[src/rtl/direction_ctrl.sv]
// Snake direction controller: debounced buttons, move-tick pacing, optional pause.
// Optional pause feature compiled in with `define DIRECTION_PAUSE_EN.
module direction_ctrl #(
  parameter int DEBOUNCE_CYCLES = 250000,
  parameter int TICK_CYCLES     = 12500000
) (
  input  logic       clk,
  input  logic       rst,
  input  logic       btn_left,
  input  logic       btn_top,
  input  logic       btn_right,
  input  logic       btn_down,
  input  logic       btn_pause,
  input  logic       calc_done,
  output logic [1:0] direction,
  output logic       move_tick,
  output logic       paused
);

  localparam int TW = (TICK_CYCLES > 1) ? $clog2(TICK_CYCLES) : 1;
  localparam int DW = $clog2(DEBOUNCE_CYCLES + 1);

  localparam logic [TW-1:0] TMAX = TW'(TICK_CYCLES - 1);
  localparam logic [DW-1:0] DMAX = DW'(DEBOUNCE_CYCLES - 1);

  localparam logic [1:0] DIR_LEFT  = 2'd0;
  localparam logic [1:0] DIR_TOP   = 2'd1;
  localparam logic [1:0] DIR_RIGHT = 2'd2;
  localparam logic [1:0] DIR_DOWN  = 2'd3;

  typedef enum logic {
    S_RUN,
    S_WAIT
  } state_t;

`ifdef DIRECTION_PAUSE_EN
  localparam int NB = 5;
  logic [NB-1:0] raw;
  assign raw = {btn_pause, btn_down, btn_right, btn_top, btn_left};
`else
  localparam int NB = 4;
  logic [NB-1:0] raw;
  logic          unused_pause;
  assign raw          = {btn_down, btn_right, btn_top, btn_left};
  assign unused_pause = btn_pause;
`endif

  logic [NB-1:0] s1_q;
  logic [NB-1:0] s2_q;
  logic [NB-1:0] deb_q;
  logic [NB-1:0] dly_q;
  logic [DW-1:0] cnt_q [NB];
  logic [NB-1:0] press;

  // Counter runs only while the synced level differs from the accepted one.
  always_ff @(posedge clk or posedge rst) begin
    if (rst) begin
      s1_q  <= '0;
      s2_q  <= '0;
      deb_q <= '0;
      dly_q <= '0;
      for (int i = 0; i < NB; i++) begin
        cnt_q[i] <= '0;
      end
    end else begin
      s1_q  <= raw;
      s2_q  <= s1_q;
      dly_q <= deb_q;
      for (int i = 0; i < NB; i++) begin
        if (s2_q[i] == deb_q[i]) begin
          cnt_q[i] <= '0;
        end else if (cnt_q[i] == DMAX) begin
          deb_q[i] <= s2_q[i];
          cnt_q[i] <= '0;
        end else begin
          cnt_q[i] <= cnt_q[i] + DW'(1);
        end
      end
    end
  end

  assign press = deb_q & ~dly_q;

  logic       sel_vld;
  logic [1:0] sel_dir;

  always_comb begin
    sel_vld = 1'b1;
    sel_dir = DIR_LEFT;
    if (press[0]) begin
      sel_dir = DIR_LEFT;
    end else if (press[1]) begin
      sel_dir = DIR_TOP;
    end else if (press[2]) begin
      sel_dir = DIR_RIGHT;
    end else if (press[3]) begin
      sel_dir = DIR_DOWN;
    end else begin
      sel_vld = 1'b0;
    end
  end

  logic [1:0] dir_q;
  logic [1:0] dir_d;
  logic [1:0] req_dir_q;
  logic [1:0] req_dir_d;

  // Opposite directions differ only in bit 1.
  always_comb begin
    req_dir_d = req_dir_q;
    if (sel_vld && (sel_dir != (dir_q ^ 2'd2))) begin
      req_dir_d = sel_dir;
    end
  end

  logic pause_hold;

`ifdef DIRECTION_PAUSE_EN
  logic paused_q;
  logic paused_d;

  always_comb begin
    paused_d = paused_q;
    if (press[4]) begin
      paused_d = ~paused_q;
    end
  end

  always_ff @(posedge clk or posedge rst) begin
    if (rst) begin
      paused_q <= 1'b0;
    end else begin
      paused_q <= paused_d;
    end
  end

  assign pause_hold = paused_q;
  assign paused     = paused_q;
`else
  assign pause_hold = 1'b0;
  assign paused     = 1'b0;
`endif

  state_t        state_q;
  state_t        state_d;
  logic [TW-1:0] tcnt_q;
  logic [TW-1:0] tcnt_d;
  logic          tick_q;
  logic          tick_d;
  logic          sat;

  assign sat = (tcnt_q == TMAX);

  // A saturated WAIT fires straight away on calc_done.
  always_comb begin
    state_d = state_q;
    tcnt_d  = tcnt_q;
    tick_d  = 1'b0;
    dir_d   = dir_q;
    if (!pause_hold) begin
      unique case (state_q)
        S_RUN: begin
          if (sat) begin
            tick_d  = 1'b1;
            dir_d   = req_dir_q;
            tcnt_d  = '0;
            state_d = S_WAIT;
          end else begin
            tcnt_d = tcnt_q + TW'(1);
          end
        end
        S_WAIT: begin
          if (calc_done && sat) begin
            tick_d  = 1'b1;
            dir_d   = req_dir_q;
            tcnt_d  = '0;
          end else begin
            if (!sat) begin
              tcnt_d = tcnt_q + TW'(1);
            end
            if (calc_done) begin
              state_d = S_RUN;
            end
          end
        end
        default: begin
          state_d = S_RUN;
        end
      endcase
    end
  end

  always_ff @(posedge clk or posedge rst) begin
    if (rst) begin
      state_q   <= S_RUN;
      tcnt_q    <= '0;
      tick_q    <= 1'b0;
      dir_q     <= DIR_RIGHT;
      req_dir_q <= DIR_RIGHT;
    end else begin
      state_q   <= state_d;
      tcnt_q    <= tcnt_d;
      tick_q    <= tick_d;
      dir_q     <= dir_d;
      req_dir_q <= req_dir_d;
    end
  end

  assign direction = dir_q;
  assign move_tick = tick_q;

endmodule

[config.mk]
export PLATFORM = ihp-sg13g2
export DESIGN_NAME = direction_ctrl
export DESIGN_NICKNAME = d
export VERILOG_FILES = /design/src/rtl/direction_ctrl.sv
export SDC_FILE = /design/constraint.sdc
export NUM_CORES = 1
export LEC_CHECK = 0
export BUFFER_PORTS_ARGS = -buffer_cell sg13g2_buf_4
export CAP_MARGIN = 20
export CORE_ASPECT_RATIO = 1.25
export CORE_MARGIN = 17
export CORE_UTILIZATION = 60
export DETAILED_ROUTE_END_ITERATION = 10
export GPL_TIMING_DRIVEN = 0
export MAX_ROUTING_LAYER = Metal4
export PLACE_DENSITY_LB_ADDON = 0.15
export SETUP_SLACK_MARGIN = 0.5
export SLEW_MARGIN = 5
export SYNTH_ARGS = -nofsm -noshare
export SYNTH_HDL_FRONTEND = slang
export SYNTH_SLANG_ARGS = --single-unit
[constraint.sdc]
create_clock -name clk -period 7.37 [get_ports clk]
set_clock_uncertainty 0.1 [all_clocks]
set_input_delay 0.3685 -clock clk [delete_from_list [all_inputs] [get_ports clk]]
set_output_delay 0.3685 -clock clk [all_outputs]
set_load 0.005 [all_outputs]
==> Yosys cells after proc, flatten, opt, wreduce, memory -nomap -nowiden <==
Cells that the tools add are included.
{ "word_totals": {"input_bits": 8, "output_inout_bits": 4, "elab_cells": 78, "ff_bits": 118} }
{ "op_classes": {"n_addsub": 5, "n_reduce_logical": 7, "n_mux": 29, "n_bitwise": 8, "n_eq_ne": 13} }
{ "ops": {"columns": ["op", "n"], "rows": [
  ["$mux 18", 8],
  ["$add 18x1->18 const B", 4],
  ["$eq 18x18->1 const B", 4],
  ["$mux 24", 3],
  ["$pmux 24 s2", 1],
  ["$add 24x1->24 const B", 1],
  ["$eq 24x24->1 const B", 1],
  ["$mux 2", 6],
  ["$reduce_and 2->1", 5],
  ["$mux 1", 8],
  ["$not 1->1", 6],
  ["$and 4x4->4", 1],
  ["$eq 1x1->1", 4],
  ["$not 4->4", 1],
  ["$pmux 1 s2", 2],
  ["$pmux 2 s2", 1],
  ["$ne 3x2->1 const B", 1],
  ["$logic_and 1x1->1", 2],
  ["$ne 2x1->1 const B", 1],
  ["$ne 2x2->1", 1],
  ["$ne 2x2->1 const B", 1]
]} }

==> Longest topological paths before layout <==
Gate-level depths: netlist of the first run.
{ "logic_depth": {"ltp_word": 8, "ltp_mapped": 8, "ltp_nobuf": 5} }

==> Least setup slack after synthesis of the first run <==
No wires, ideal clock.
{ "synth_path": {"path_kind": "reg-to-reg", "start": "register tcnt_q[12]", "end": "register tcnt_q[23]", "required_time_ns": 7.148, "setup_time_ns": 0.122, "path_stages_with_launch": 6, "setup_slack_ns": 6.129, "arrival_ns": 1.019, "path_buffers": 0, "synth_period_minus_slack_ns": 1.241, "path_cell_list": "dfrbpq_1 -> nand4_1 -> nor3_2 -> nand3_1 -> nor3_2 -> mux2_1"} }
{ "synth_via": {"elab_chain_cells": 4, "word_cells_on_any_way": 8, "cone_classes": "add/sub: 1; eq/ne: 2; mux: 4; reduce/logical: 1"} }
{ "synth_lines": {"columns": ["element", "line", "source"], "rows": [
  ["start: declaration", "146", "logic [TW-1:0] tcnt_q;"],
  ["start signal: assignment", "202", "tcnt_q <= tcnt_d;"],
  ["$add 24x1->24 or $eq 24x24->1 (tied branches)", "169, 179, 152", null],
  ["$mux 24 or $logic_and 1x1->1 (tied branches)", "178, 173", null],
  ["$mux 24", "173", "if (calc_done && sat) begin"],
  ["$pmux 24 s2", "161", "unique case (state_q)"]
]} }
Parallel ways exist; a longest one is shown, timed or not. The select of a mux whose other input is x is not followed.
A chain may end at the register's enable or synchronous reset.

==> Final worst setup path of the first run <==
{ "layout_path": {"start": "register tcnt_q[11]", "end": "register dir_q[0] (netlist: direction[0])"} }
{ "layout_via": {"elab_chain_cells": 4, "word_cells_on_any_way": 5, "cone_classes": "eq/ne: 3; reduce/logical: 2"} }
{ "layout_lines": {"columns": ["element", "line", "source"], "rows": [
  ["$eq 24x24->1 *", "152", "assign sat = (tcnt_q == TMAX);"],
  ["$logic_and 1x1->1", "173", null],
  ["$ne 2x1->1 (no source line)", null, null],
  ["$reduce_and 2->1 (no source line) *", null, null],
  ["end signal: assignment", "204", "dir_q <= dir_d;"],
  ["end: declaration", "103", "logic [1:0] dir_q;"]
]} }
Every way passes the cells marked *; elsewhere a longest branch is shown, timed or not.

==> summary.md, run 1 <==
| Metric | Value |
|---|---|
| Outcome | complete, but fails checks |
| Failing checks | max-fanout violations |
| Worst Path Arrival | 1.70 ns |
| Hold Buf Count CTS | 4 |
| TritonCTS clock tree | built |
| Final setup fails | 0 |
| Post-DRT Antenna Nets | 0 |
| Largest net degree at the start of global routing | 17 |
| Nets | 644 |
| Die Ht | 178 microns |
| Unrepaired setup endpoints after global routing | false |
| DPL Wire Length | 9.38 mm |
| Top cells by count, synth | dfrbpq_1 (118), nor2_1 (100), nand3_1 (45), xnor2_1 (45), xor2_1 (39) |
| Area growth, synth to finish | 19.5% |
| Num rows | 37 |
| Routed Metal3 length | 5.16 mm |
| Share of cells above drive strength 1 | 0.110 |
| Post-Syn Area | 10000 sq um |
| Top FF cell, synth | dfrbpq_1 |
| Tap Cells | 0 |
| Tmin final | 1.55 ns |
| Area contributors post-synth | dfrbpq_1 (58%), nor2_1 (7.2%), xnor2_1 (6.5%) |
| Distinct cells, synth | 30 |
| Drc violations | 0 |
| WL Metal4 | 273 microns |
| Peak supply drop | 3150 uV |
| Post-CTS setup buffer count | 0 |
| Static leakage | 351 nW |
| Core box area | 16100 sq um |
| Period utilization | 0.211 |
| Area leader, netlist | dfrbpq_1 |
| Clk sink count | 118 |
| Metal2 wire length | 8.33 mm |
| R2R setup slack | 5.82 ns |
| Initial DRC Count | 255 |
| Fillcell total | 659 |
| Vias in the first global route | 3958 |
| Gate Count Post-Synth | 545 |
| Cts repair resizes | 0 |
| Max Clk Rate | 644 MHz |
| HP Class | register to register |
| Via Count | 3909 |
| Count leader, synth | dfrbpq_1 |
| First-pass GRT wire length | 23.6 mm |
| Vias per cell | 6.07 |
| DR WL/cell | 21.4 microns |
| CP Data Required Time | 7.52 ns |
| PortBufs | 9 |
| Critical Path End Type | register |
| Pwr dens | 149 nW/um^2 |
| Die W | 150 microns |
| Tightest Pin Transition | 0.347 ns |
| TritonCTS Buffers | 49 |
| Antenna violations before repair | 0 |
| DRT Pass-1 Iters | 4 |
| Max-cap violations | 0 |
| #FFs+latches synth | 118 |
| I/O pin count | 12 |
| Initial core utilization | 0.622 |
| Htree depth | 5 |
| Clock Latency Late Sink | 0.37 ns |
| Avg Synthesized Cell Area | 18.4 sq um |
| Pins Over Slew Limit | 0 |
| Max-slew headroom | 0.862 |
| Area of the die | 26700 sq um |
| Sequential area share after synthesis | 0.577 |
| Total track usage | 0.105 |
| Antenna diode instance count | 0 |
| Grt ovf | 0 |
| Max-fanout violation count | 1 |
| Share of the synthesized area in the top cell type | 0.577 |
| Clk slew on worst S/H paths | 0.02 ns |
| Final WL | 13.8 mm |
| Ys Warns | 1 |
| Root Driver | buf_8 |
| Mapped Nets | 553 |
| Placer Congestion | 0.572 |
| Worst setup path category | register to register |
| CP Max Fanout | 8 |
| Worst hold slack | 0.0924 ns |
| Max Buffers Root-to-Sink | 3 |
| TNS Setup | 0 ns |
| Hold Fails Final Rpt | 0 |
| Startpoint types | register |
==> per-layer routing <==
metal   vias to the layer above  part of all wire  GRT usage
Metal1                     2100                 -          -
Metal2                     1754              0.61      0.212
Metal3                       55              0.37      0.102
Metal4                        0             0.020          0
Metal5                        -                 0          -
==> per-stage QoR <==
stage	instance area (sq um)	setup WS, ns	power (mW)	std cells	utilization
global placement	10100	3.97	0.899	554	0.630
floorplan	10000	4.67	0.892	545	-
finish	12000	5.82	1.78	644	0.743
CTS	12000	5.82	1.79	644	0.743
detailed placement	10300	5.82	0.898	581	0.642
global route	12000	5.69	1.83	644	0.743
==> layout make-up <==
class                      instances  area (sq um)  area share
buffer                            23           196      0.0164
sequential                       118          5780       0.483
clock inverter                    10          54.4     0.00455
multi-input combinational        380          3910       0.327
clock buffer                      49          1500       0.126
inverter                          23           125      0.0105
timing repair buffer              40           392      0.0327
tie                                1          7.26    0.000606
==> worst max-delay path, cell delays in order (launching register included) <==
cell and delay (ns):
dfrbpq_1 0.23, nand4_1 0.29, nor4_2 0.17, nand3_1 0.10
buf_1 0.14, buf_4 0.10, buf_1 0.14, mux2_1 0.16
==> sequential cells by signal, summed over array words and instances, names as in the netlist <==
name	cells
deb_q	4
s1_q	4
dly_q	4
direction	2
tcnt_q	24
req_dir_q	2
cnt_q	72
move_tick	1
state_q	1
s2_q	4
==> cell usage in the layout, fill, tap and decap left out, drive strengths merged, types with 7 or more instances in the layout <==
cell / n
xnor2: 45
buf: 108
dfrbpq: 118
o21ai: 18
and2: 9
nand3: 45
nand4: 30
nor4: 14
nand2: 33
xor2: 39
nor2b: 7
inv: 33
nor2: 100
nor3: 10
==> cells by family after synthesis <==
group           count (synthesis)  share of synthesized area
mux                             6                     0.0109
xor+xnor                       84                      0.122
simple gates                  267                      0.236
flops                         118                      0.577
other cells                     1                   0.000725
compound gates                 23                     0.0212
buf+inv                        46                     0.0321
==> where the power goes <==
part | internal (mW) | total [mW] | switching (mW)
Clock | 0.646 | 0.890 | 0.244
Sequential | 0.864 | 0.868 | 0.00407
Combinational | 0.00895 | 0.0245 | 0.0155
Total | 1.52 | 1.78 | 0.264
==> worst paths after layout <==
check | from | end | cells past startpoint
min in group asynchronous | rst | cnt_q[61]$_DFF_PP0_ | 4
worst max register to register | tcnt_q[11]$_DFFE_PP0P_ | direction[0]$_DFFE_PP0P_ | 7
max in group asynchronous | rst | cnt_q[36]$_DFF_PP0_ | 6
worst max-delay path | tcnt_q[11]$_DFFE_PP0P_ | direction[0]$_DFFE_PP0P_ | 7
worst min-delay path | s1_q[3]$_DFF_PP0_ | s2_q[3]$_DFF_PP0_ | 0
worst min register to register | s1_q[3]$_DFF_PP0_ | s2_q[3]$_DFF_PP0_ | 0
(Power assumes the default switching activity.)
==> inputs of run 2 (changes only) <==
- CORE_UTILIZATION: 60 -> 55
- clock period: 7.37 -> 1.24 ns (I/O delays scaled with it)
==> run 2 against run 1 <==
Hold slack got worse by 0.22 ns. Design area rose by 20%. Global-route usage rose by 1.8 points. Combinational power rose to 11 times the previous value. Highest routed layer unchanged. Sequential power rose to 6.0 times the previous value. Worst setup slack got worse by 6.0 ns. The run ends with negative hold slack, max-fanout violations, negative setup slack unresolved.
==> summary.md, run 2 (synthesis results as in run 1) <==
| Metric | Value |
|---|---|
| Clk sink count | 118 (unchanged) |
| Antenna violations before repair | 0 (unchanged) |
| PortBufs | 9 (unchanged) |
| Largest net degree at the start of global routing | 17 (unchanged) |
| Area growth, synth to finish | 43.6% |
| Final WL | 19.7 mm (+43%) |
| RR Startpoint | tcnt_q[3]$_DFFE_PP0P_ |
| Hold_sp | calc_done |
| Grt ovf | 0 (unchanged) |
| Tightest Pin Transition | 0.248 ns (-0.0988 ns) |
| Hold Fails Final Rpt | 2 (+2) |
| Vias per cell | 6.13 (+0.99%) |
| Area of the die | 28600 sq um (+7.2%) |
| Final setup fails | 28 (+28) |
| Pwr dens | 758 nW/um^2 (+410%) |
| Failing checks | negative hold slack, max-fanout violations, negative setup slack |
| Final Cell Area | 14400 sq um (+20%) |
| Pins Over Slew Limit | 0 (unchanged) |
| DRT Pass-1 Iters | 5 (+1) |
| CP Max Fanout | 8 (unchanged) |
| Final core occ | 0.813 (+0.0705) |
| R2R cell count | 8 (+1) |
| Fin cells | 784 (+22%) |
| Worst setup path category | register to register |
| CP Data Required Time | 1.38 ns (-6.14 ns) |
| Hold Crit Depth | 3 (+3) |
| Hold Buf Count CTS | 5 (+1) |
| Tmin final | 1.39 ns (-0.164 ns) |
| Unrepaired setup endpoints after global routing | true |
| Worst hold slack | -0.126 ns (-0.218 ns) |
| Drc violations | 0 (unchanged) |
| Initial core utilization | 0.566 (-0.0555) |
| TritonCTS Buffers | 49 (unchanged) |
| Antenna diode instance count | 0 (unchanged) |
| Outcome | complete, but fails checks |
| Nets | 779 (+21%) |
| First-pass GRT wire length | 29.4 mm (+24%) |
| Max Clk Rate | 720 MHz (+12%) |
| I/O pin count | 12 (unchanged) |
| Post-DRT Antenna Nets | 0 (unchanged) |
| Max reg flops | 72 (unchanged) |
| Initial DRC Count | 344 (+35%) |
| Die W | 155 microns (+3.4%) |
| Clock Latency Late Sink | 0.36 ns (about the same) |
| WHS Endpoint | state_q$_DFF_PP0_ |
| Biggest register | cnt_q |
| TNS Setup | -2.17 ns (-2.17 ns) |
| Top Registers | cnt_q x72, tcnt_q x24 |
| Max-cap violations | 0 (unchanged) |
| Placed cell count | 580 (-0.17%) |
| DPL Wire Length | 9.72 mm (+3.6%) |
| Root Driver | buf_8 |
| Die Ht | 185 microns (+3.6%) |
| Max-slew headroom | 0.901 (+0.0394) |
| Most common cell after layout, fill and taps aside | buf_1 |
| Static leakage | 356 nW (+1.2%) |
| DR WL/cell | 25.1 microns (+17%) |
| Period utilization | 1.12 (+0.909) |
| R2R setup slack | -0.15 ns (-5.97 ns) |
| TritonCTS clock tree | built |
| Placed Area | 10600 sq um (+2.8%) |
| Startpoint types | register |
| Via Count | 4806 (+23%) |
| HP Class | input port to register |
| Num rows | 39 (+5.4%) |
| Highest-count cells in the layout ignoring fill and taps | buf_1 (104), buf_8 (70), nor2_1 (63), dfrbpq_1 (63), dfrbpq_2 (55) |
| Max Buffers Root-to-Sink | 3 (unchanged) |
| Core box area | 17700 sq um (+9.8%) |
| Max-fanout violation count | 1 (unchanged) |
| Peak supply drop | 12000 uV (+280%) |
| Clk slew on worst S/H paths | 0.02 ns (about the same) |
| Tap Cells | 0 (unchanged) |
| Worst Path Arrival | 1.53 ns (-0.17 ns) |
| Final worst slack | -0.148 ns (-5.97 ns) |
| Vias in the first global route | 4786 (+21%) |
| Htree depth | 5 (unchanged) |
| Critical Path End Type | register |
| Critical R2R Capture | direction[0]$_DFFE_PP0P_ |
| Placer Congestion | 0.555 (-2.9%) |
| Total track usage | 0.122 (+0.0178) |
| Share of cells above drive strength 1 | 0.371 (+0.261) |
-- run 2: changes by cell type in the layout (fill, tap and decap cells not counted), sizes merged --
cell | before | now
buf | 108 | 247
dlygate4sd3 | 4 | 5
-- run 2: cell type report --
cell class	instances	area, sq um
clock inverters	10	54.4
multi-input cells	380	4300
plain buffers	23	359
flip-flops and latches	118	5880
fillers	580	3300
clock buffers	54	1540
inverters	23	163
tie cells	1	7.26
repair buffers	175	2080
-- run 2: repair_timing --
item / in CTS / in global routing
pin swaps: 100 / 88
gates resized for setup: 134 / 59
setup endpoints to repair: 108 / 115
endpoints found under the hold margin: 11 / 2
setup buffers: 105 / 30
-- run 2: worst max path at each step --
stage                                start                       end  slack [ns]
finish               tcnt_q[3]$_DFFE_PP0P_  direction[0]$_DFFE_PP0P_       -0.15
global route         tcnt_q[3]$_DFFE_PP0P_  direction[0]$_DFFE_PP0P_       -0.23
CTS                  tcnt_q[9]$_DFFE_PP0P_    tcnt_q[23]$_DFFE_PP0P_       -0.05
detailed placement   tcnt_q[0]$_DFFE_PP0P_    tcnt_q[12]$_DFFE_PP0P_       -0.28
global placement    tcnt_q[12]$_DFFE_PP0P_    tcnt_q[23]$_DFFE_PP0P_       -0.14
floorplan           tcnt_q[15]$_DFFE_PP0P_    tcnt_q[23]$_DFFE_PP0P_        0.02
-- run 2: stage by stage --
stage | total power [mW] | setup slack, ns | hold slack, ns
6_report | 10.9 | -0.148 | -0.126
5_1_grt | 11.2 | -0.229 | -0.131
4_1_cts | 10.8 | -0.0466 | -0.186
3_5_place_dp | 5.35 | -0.277 | 0.0543
3_3_place_gp | 5.32 | -0.136 | 0.0546
2_1_floorplan | 5.29 | 0.0180 | -0.00577
-- run 2: layer usage --
metal | up-vias | GRT usage | wire length, microns
Metal1 | 2384 | - | -
Metal2 | 2223 | 0.252 | 11400
Metal3 | 199 | 0.116 | 7110
Metal4 | 0 | 0.00160 | 1190
Metal5 | - | - | 0
-- run 2: where the power goes --
part	switching, mW	internal (mW)	total (mW)
combinational	0.138	0.140	0.278
sequential	0.0210	5.15	5.17
clock	1.57	3.88	5.45
total	1.73	9.18	10.9
-- run 2: critical path, stage by stage (launching register included) --
cell and delay (ns):
dfrbpq_1 0.18, nand4_1 0.13, buf_4 0.11, nor4_2 0.19
nand3_1 0.15, buf_2 0.13, buf_8 0.09, buf_16 0.07
mux2_1 0.12
==> inputs of run 3 (changes only) <==
- CORE_MARGIN: 17 -> 22
- PLACE_DENSITY: default -> 0.78
- PLACE_DENSITY_LB_ADDON: 0.15 -> default
==> run 3 against run 2 <==
The flow still finishes with violations (negative hold slack, max-fanout violations, negative setup slack). Total power up 0.33%. Final cell count grew 4.7%. Sequential share of layout area decreased by 0.95 points. Worst setup slack worse by 0.11 ns. Register-to-register slack worse by 0.11 ns. Via count is 12% higher. Hold slack worse by 0.044 ns. Combinational power up 7.9%. Clock power about the same. Sequential cell count unchanged. Wire length up 25%. Largest power group unchanged. Highest routed layer unchanged.
==> summary.md, run 3 (synthesis results as in run 1) <==
| Metric | Value |
|---|---|
| Core box area | 17800 sq um (+0.40%) |
| WL Metal4 | 2.00 mm (+69%) |
| Share of cells above drive strength 1 | 0.363 (-0.00820) |
| Area growth, synth to finish | 46.8% |
| Vias in the first global route | 4814 (+0.59%) |
| Clock Latency Late Sink | 0.37 ns (about the same) |
| Most used cell, CP | nor3_2 |
| Placer Congestion | 0.581 (+4.5%) |
| Grt ovf | 0 (unchanged) |
| Max-cap violations | 0 (unchanged) |
| TritonCTS Buffers | 49 (unchanged) |
| Worst setup path category | register to register |
| TritonCTS clock tree | built |
| I/O pin count | 12 (unchanged) |
| Initial core utilization | 0.564 (-0.00226) |
| Antenna diode instance count | 0 (unchanged) |
| Highest-count cells in the layout ignoring fill and taps | buf_1 (129), buf_8 (84), dfrbpq_1 (68), nor2_1 (63), dfrbpq_2 (50) |
| Metal2 wire length | 14.0 mm (+24%) |
| Max-fanout violation count | 1 (unchanged) |
| Worst Path Arrival | 1.65 ns (+0.12 ns) |
| Startpoint types | register |
| Tmin final | 1.50 ns (+0.115 ns) |
| Worst path cell trace | nand4_1 -> buf_4 -> nor3_2 -> nand3_1 -> nor3_2 -> mux2_1 |
| DRT Pass-1 Iters | 4 (-1) |
| Final core occ | 0.828 (+0.0147) |
| Via Count | 5390 (+12%) |
| Die Ht | 195 microns (+5.4%) |
| Fillcell total | 496 (-14%) |
| Worst hold slack | -0.170 ns (-0.0440 ns) |
| Drc violations | 0 (unchanged) |
| PortBufs | 9 (unchanged) |
| Clk slew on worst S/H paths | 0.03 ns (about the same) |
| Most common cell after layout, fill and taps aside | buf_1 |
| Area occupied by multi-input gates | 4290 sq um (-0.34%) |
| Period utilization | 1.21 (+0.0926) |
| Clk sink count | 118 (unchanged) |
| Hold Fails Final Rpt | 2 (unchanged) |
| Unrepaired setup endpoints after global routing | true |
| Max-slew headroom | 0.892 (-0.00904) |
| Peak supply drop | 21200 uV (+76%) |
| Critical Path End Type | register |
| Antenna violations before repair | 0 (unchanged) |
| DR WL/cell | 29.8 microns (+19%) |
| Final setup fails | 49 (+75%) |
| Num rows | 39 (unchanged) |
| Slowest library cell on the worst path | nand3_1 |
| CP peak stage delay | 0.27 ns (+0.08 ns) |
| HP Class | input port to register |
| Max reg flops | 72 (unchanged) |
| Outcome | complete, but fails checks |
| CP Data Required Time | 1.38 ns (about the same) |
| Nets | 818 (+5.0%) |
| Max Buffers Root-to-Sink | 3 (unchanged) |
| Delay-heaviest family, CP | simple AND/OR/NAND/NOR gates |
| Largest net degree at the start of global routing | 17 (unchanged) |
| Logic gate share of total power | 0.027 (+0.002) |
| Tightest Pin Transition | 0.271 ns (+0.0227 ns) |
| Biggest register | cnt_q |
| Failing checks | negative hold slack, max-fanout violations, negative setup slack |
| Post-DRT Antenna Nets | 0 (unchanged) |
| Initial DRC Count | 469 (+36%) |
| Pins Over Slew Limit | 0 (unchanged) |
| First-pass GRT wire length | 31.6 mm (+7.6%) |
| Tap Cells | 0 (unchanged) |
| Die W | 165 microns (+6.5%) |
| Vias per cell | 6.57 (+7.1%) |
| Root Driver | buf_8 |
| Final worst slack | -0.263 ns (-0.115 ns) |
| Routed Metal3 length | 8.44 mm (+19%) |
| Area of the die | 32100 sq um (+12%) |
| Storage cell area | 5870 sq um (-0.15%) |
| CP Max Fanout | 5 (-3) |
| Switch share | 0.161 (+0.00302) |
| Flop pwr share | 0.473 (about the same) |
| Final WL | 24.5 mm (+25%) |
| Total track usage | 0.117 (-0.00586) |
| DPL Wire Length | 9.64 mm (-0.77%) |
| Clock share of power | 0.500 (about the same) |
| Static leakage | 362 nW (+1.8%) |
| Pwr dens | 744 nW/um^2 (-1.8%) |
| Max Clk Rate | 665 MHz (-7.6%) |
| Buf/Inv on CP | 1 (-3) |
| Htree depth | 5 (unchanged) |
| Hold Buf Count CTS | 4 (-1) |
| Top Registers | cnt_q x72, tcnt_q x24 |
| Internal power | 9.18 mW (about the same) |
| Sw power | 1.77 mW (+2.2%) |
==> run 3: worst paths after layout <==
check / startpoint / slack [ns] / cells after the start / endpoint
max in group asynchronous: rst / 0.54 / 6 / cnt_q[30]$_DFF_PP0_
worst max-delay path: tcnt_q[13]$_DFFE_PP0P_ / -0.26 / 6 / tcnt_q[23]$_DFFE_PP0P_
worst min register to register: s1_q[0]$_DFF_PP0_ / 0.09 / 0 / s2_q[0]$_DFF_PP0_
worst min-delay path: calc_done / -0.17 / 3 / state_q$_DFF_PP0_
min in group asynchronous: rst / 0.10 / 4 / s2_q[0]$_DFF_PP0_
worst max register to register: tcnt_q[13]$_DFFE_PP0P_ / -0.26 / 6 / tcnt_q[23]$_DFFE_PP0P_
==> run 3: worst register-to-register path: stages, from the launching register on <==
cell and delay, ns:
dfrbpq_2 0.19, nand4_1 0.17, buf_4 0.14, nor3_2 0.20, nand3_1 0.27, nor3_2 0.12
mux2_1 0.19
==> run 3: final cells by class <==
class,instances,area share
Buffer,23,0.0254
Clock buffer,52,0.104
Clock inverter,10,0.00370
Inverter,23,0.0109
Multi-Input combinational cell,380,0.291
Sequential cell,118,0.399
Tie cell,1,0.000493
Timing Repair Buffer,214,0.165
==> run 3: power groups by stage <==
stage | Combinational (mW) | Sequential [mW] | Clock (mW)
finish | 0.300 | 5.17 | 5.47
global route | 0.318 | 5.17 | 5.68
CTS | 0.244 | 5.17 | 5.38
detailed placement | 0.142 | 5.21 | 0
global placement | 0.119 | 5.20 | 0
floorplan | 0.0871 | 5.20 | 0
==> run 3: what timing repair did <==
item	CTS	global route
pin swaps	114	93
gates resized for setup	134	76
setup buffers	117	57
hold endpoints to repair	8	2
setup endpoints to repair	119	107
gates cloned	0	0
==> run 3: per-layer routing <==
layer / part of all wire / global-route usage / vias to the layer above
Metal1: - / - / 2464
Metal2: 0.57 / 0.241 / 2602
Metal3: 0.34 / 0.108 / 324
Metal4: 0.082 / 0.00277 / 0
Metal5: 0 / - / -
==> run 3: through the flow <==
step | area, sq um | power, mW | worst slack, ns | instances | TNS [ns]
floorplan | 10300 | 5.29 | 0.0180 | 545 | 0
CTS | 13900 | 10.8 | -0.0670 | 764 | -0.277
global route | 14700 | 11.2 | -0.288 | 821 | -7.54
finish | 14700 | 10.9 | -0.263 | 821 | -4.68
detailed placement | 10600 | 5.35 | -0.242 | 581 | -3.38
global placement | 10400 | 5.32 | -0.124 | 554 | -0.692
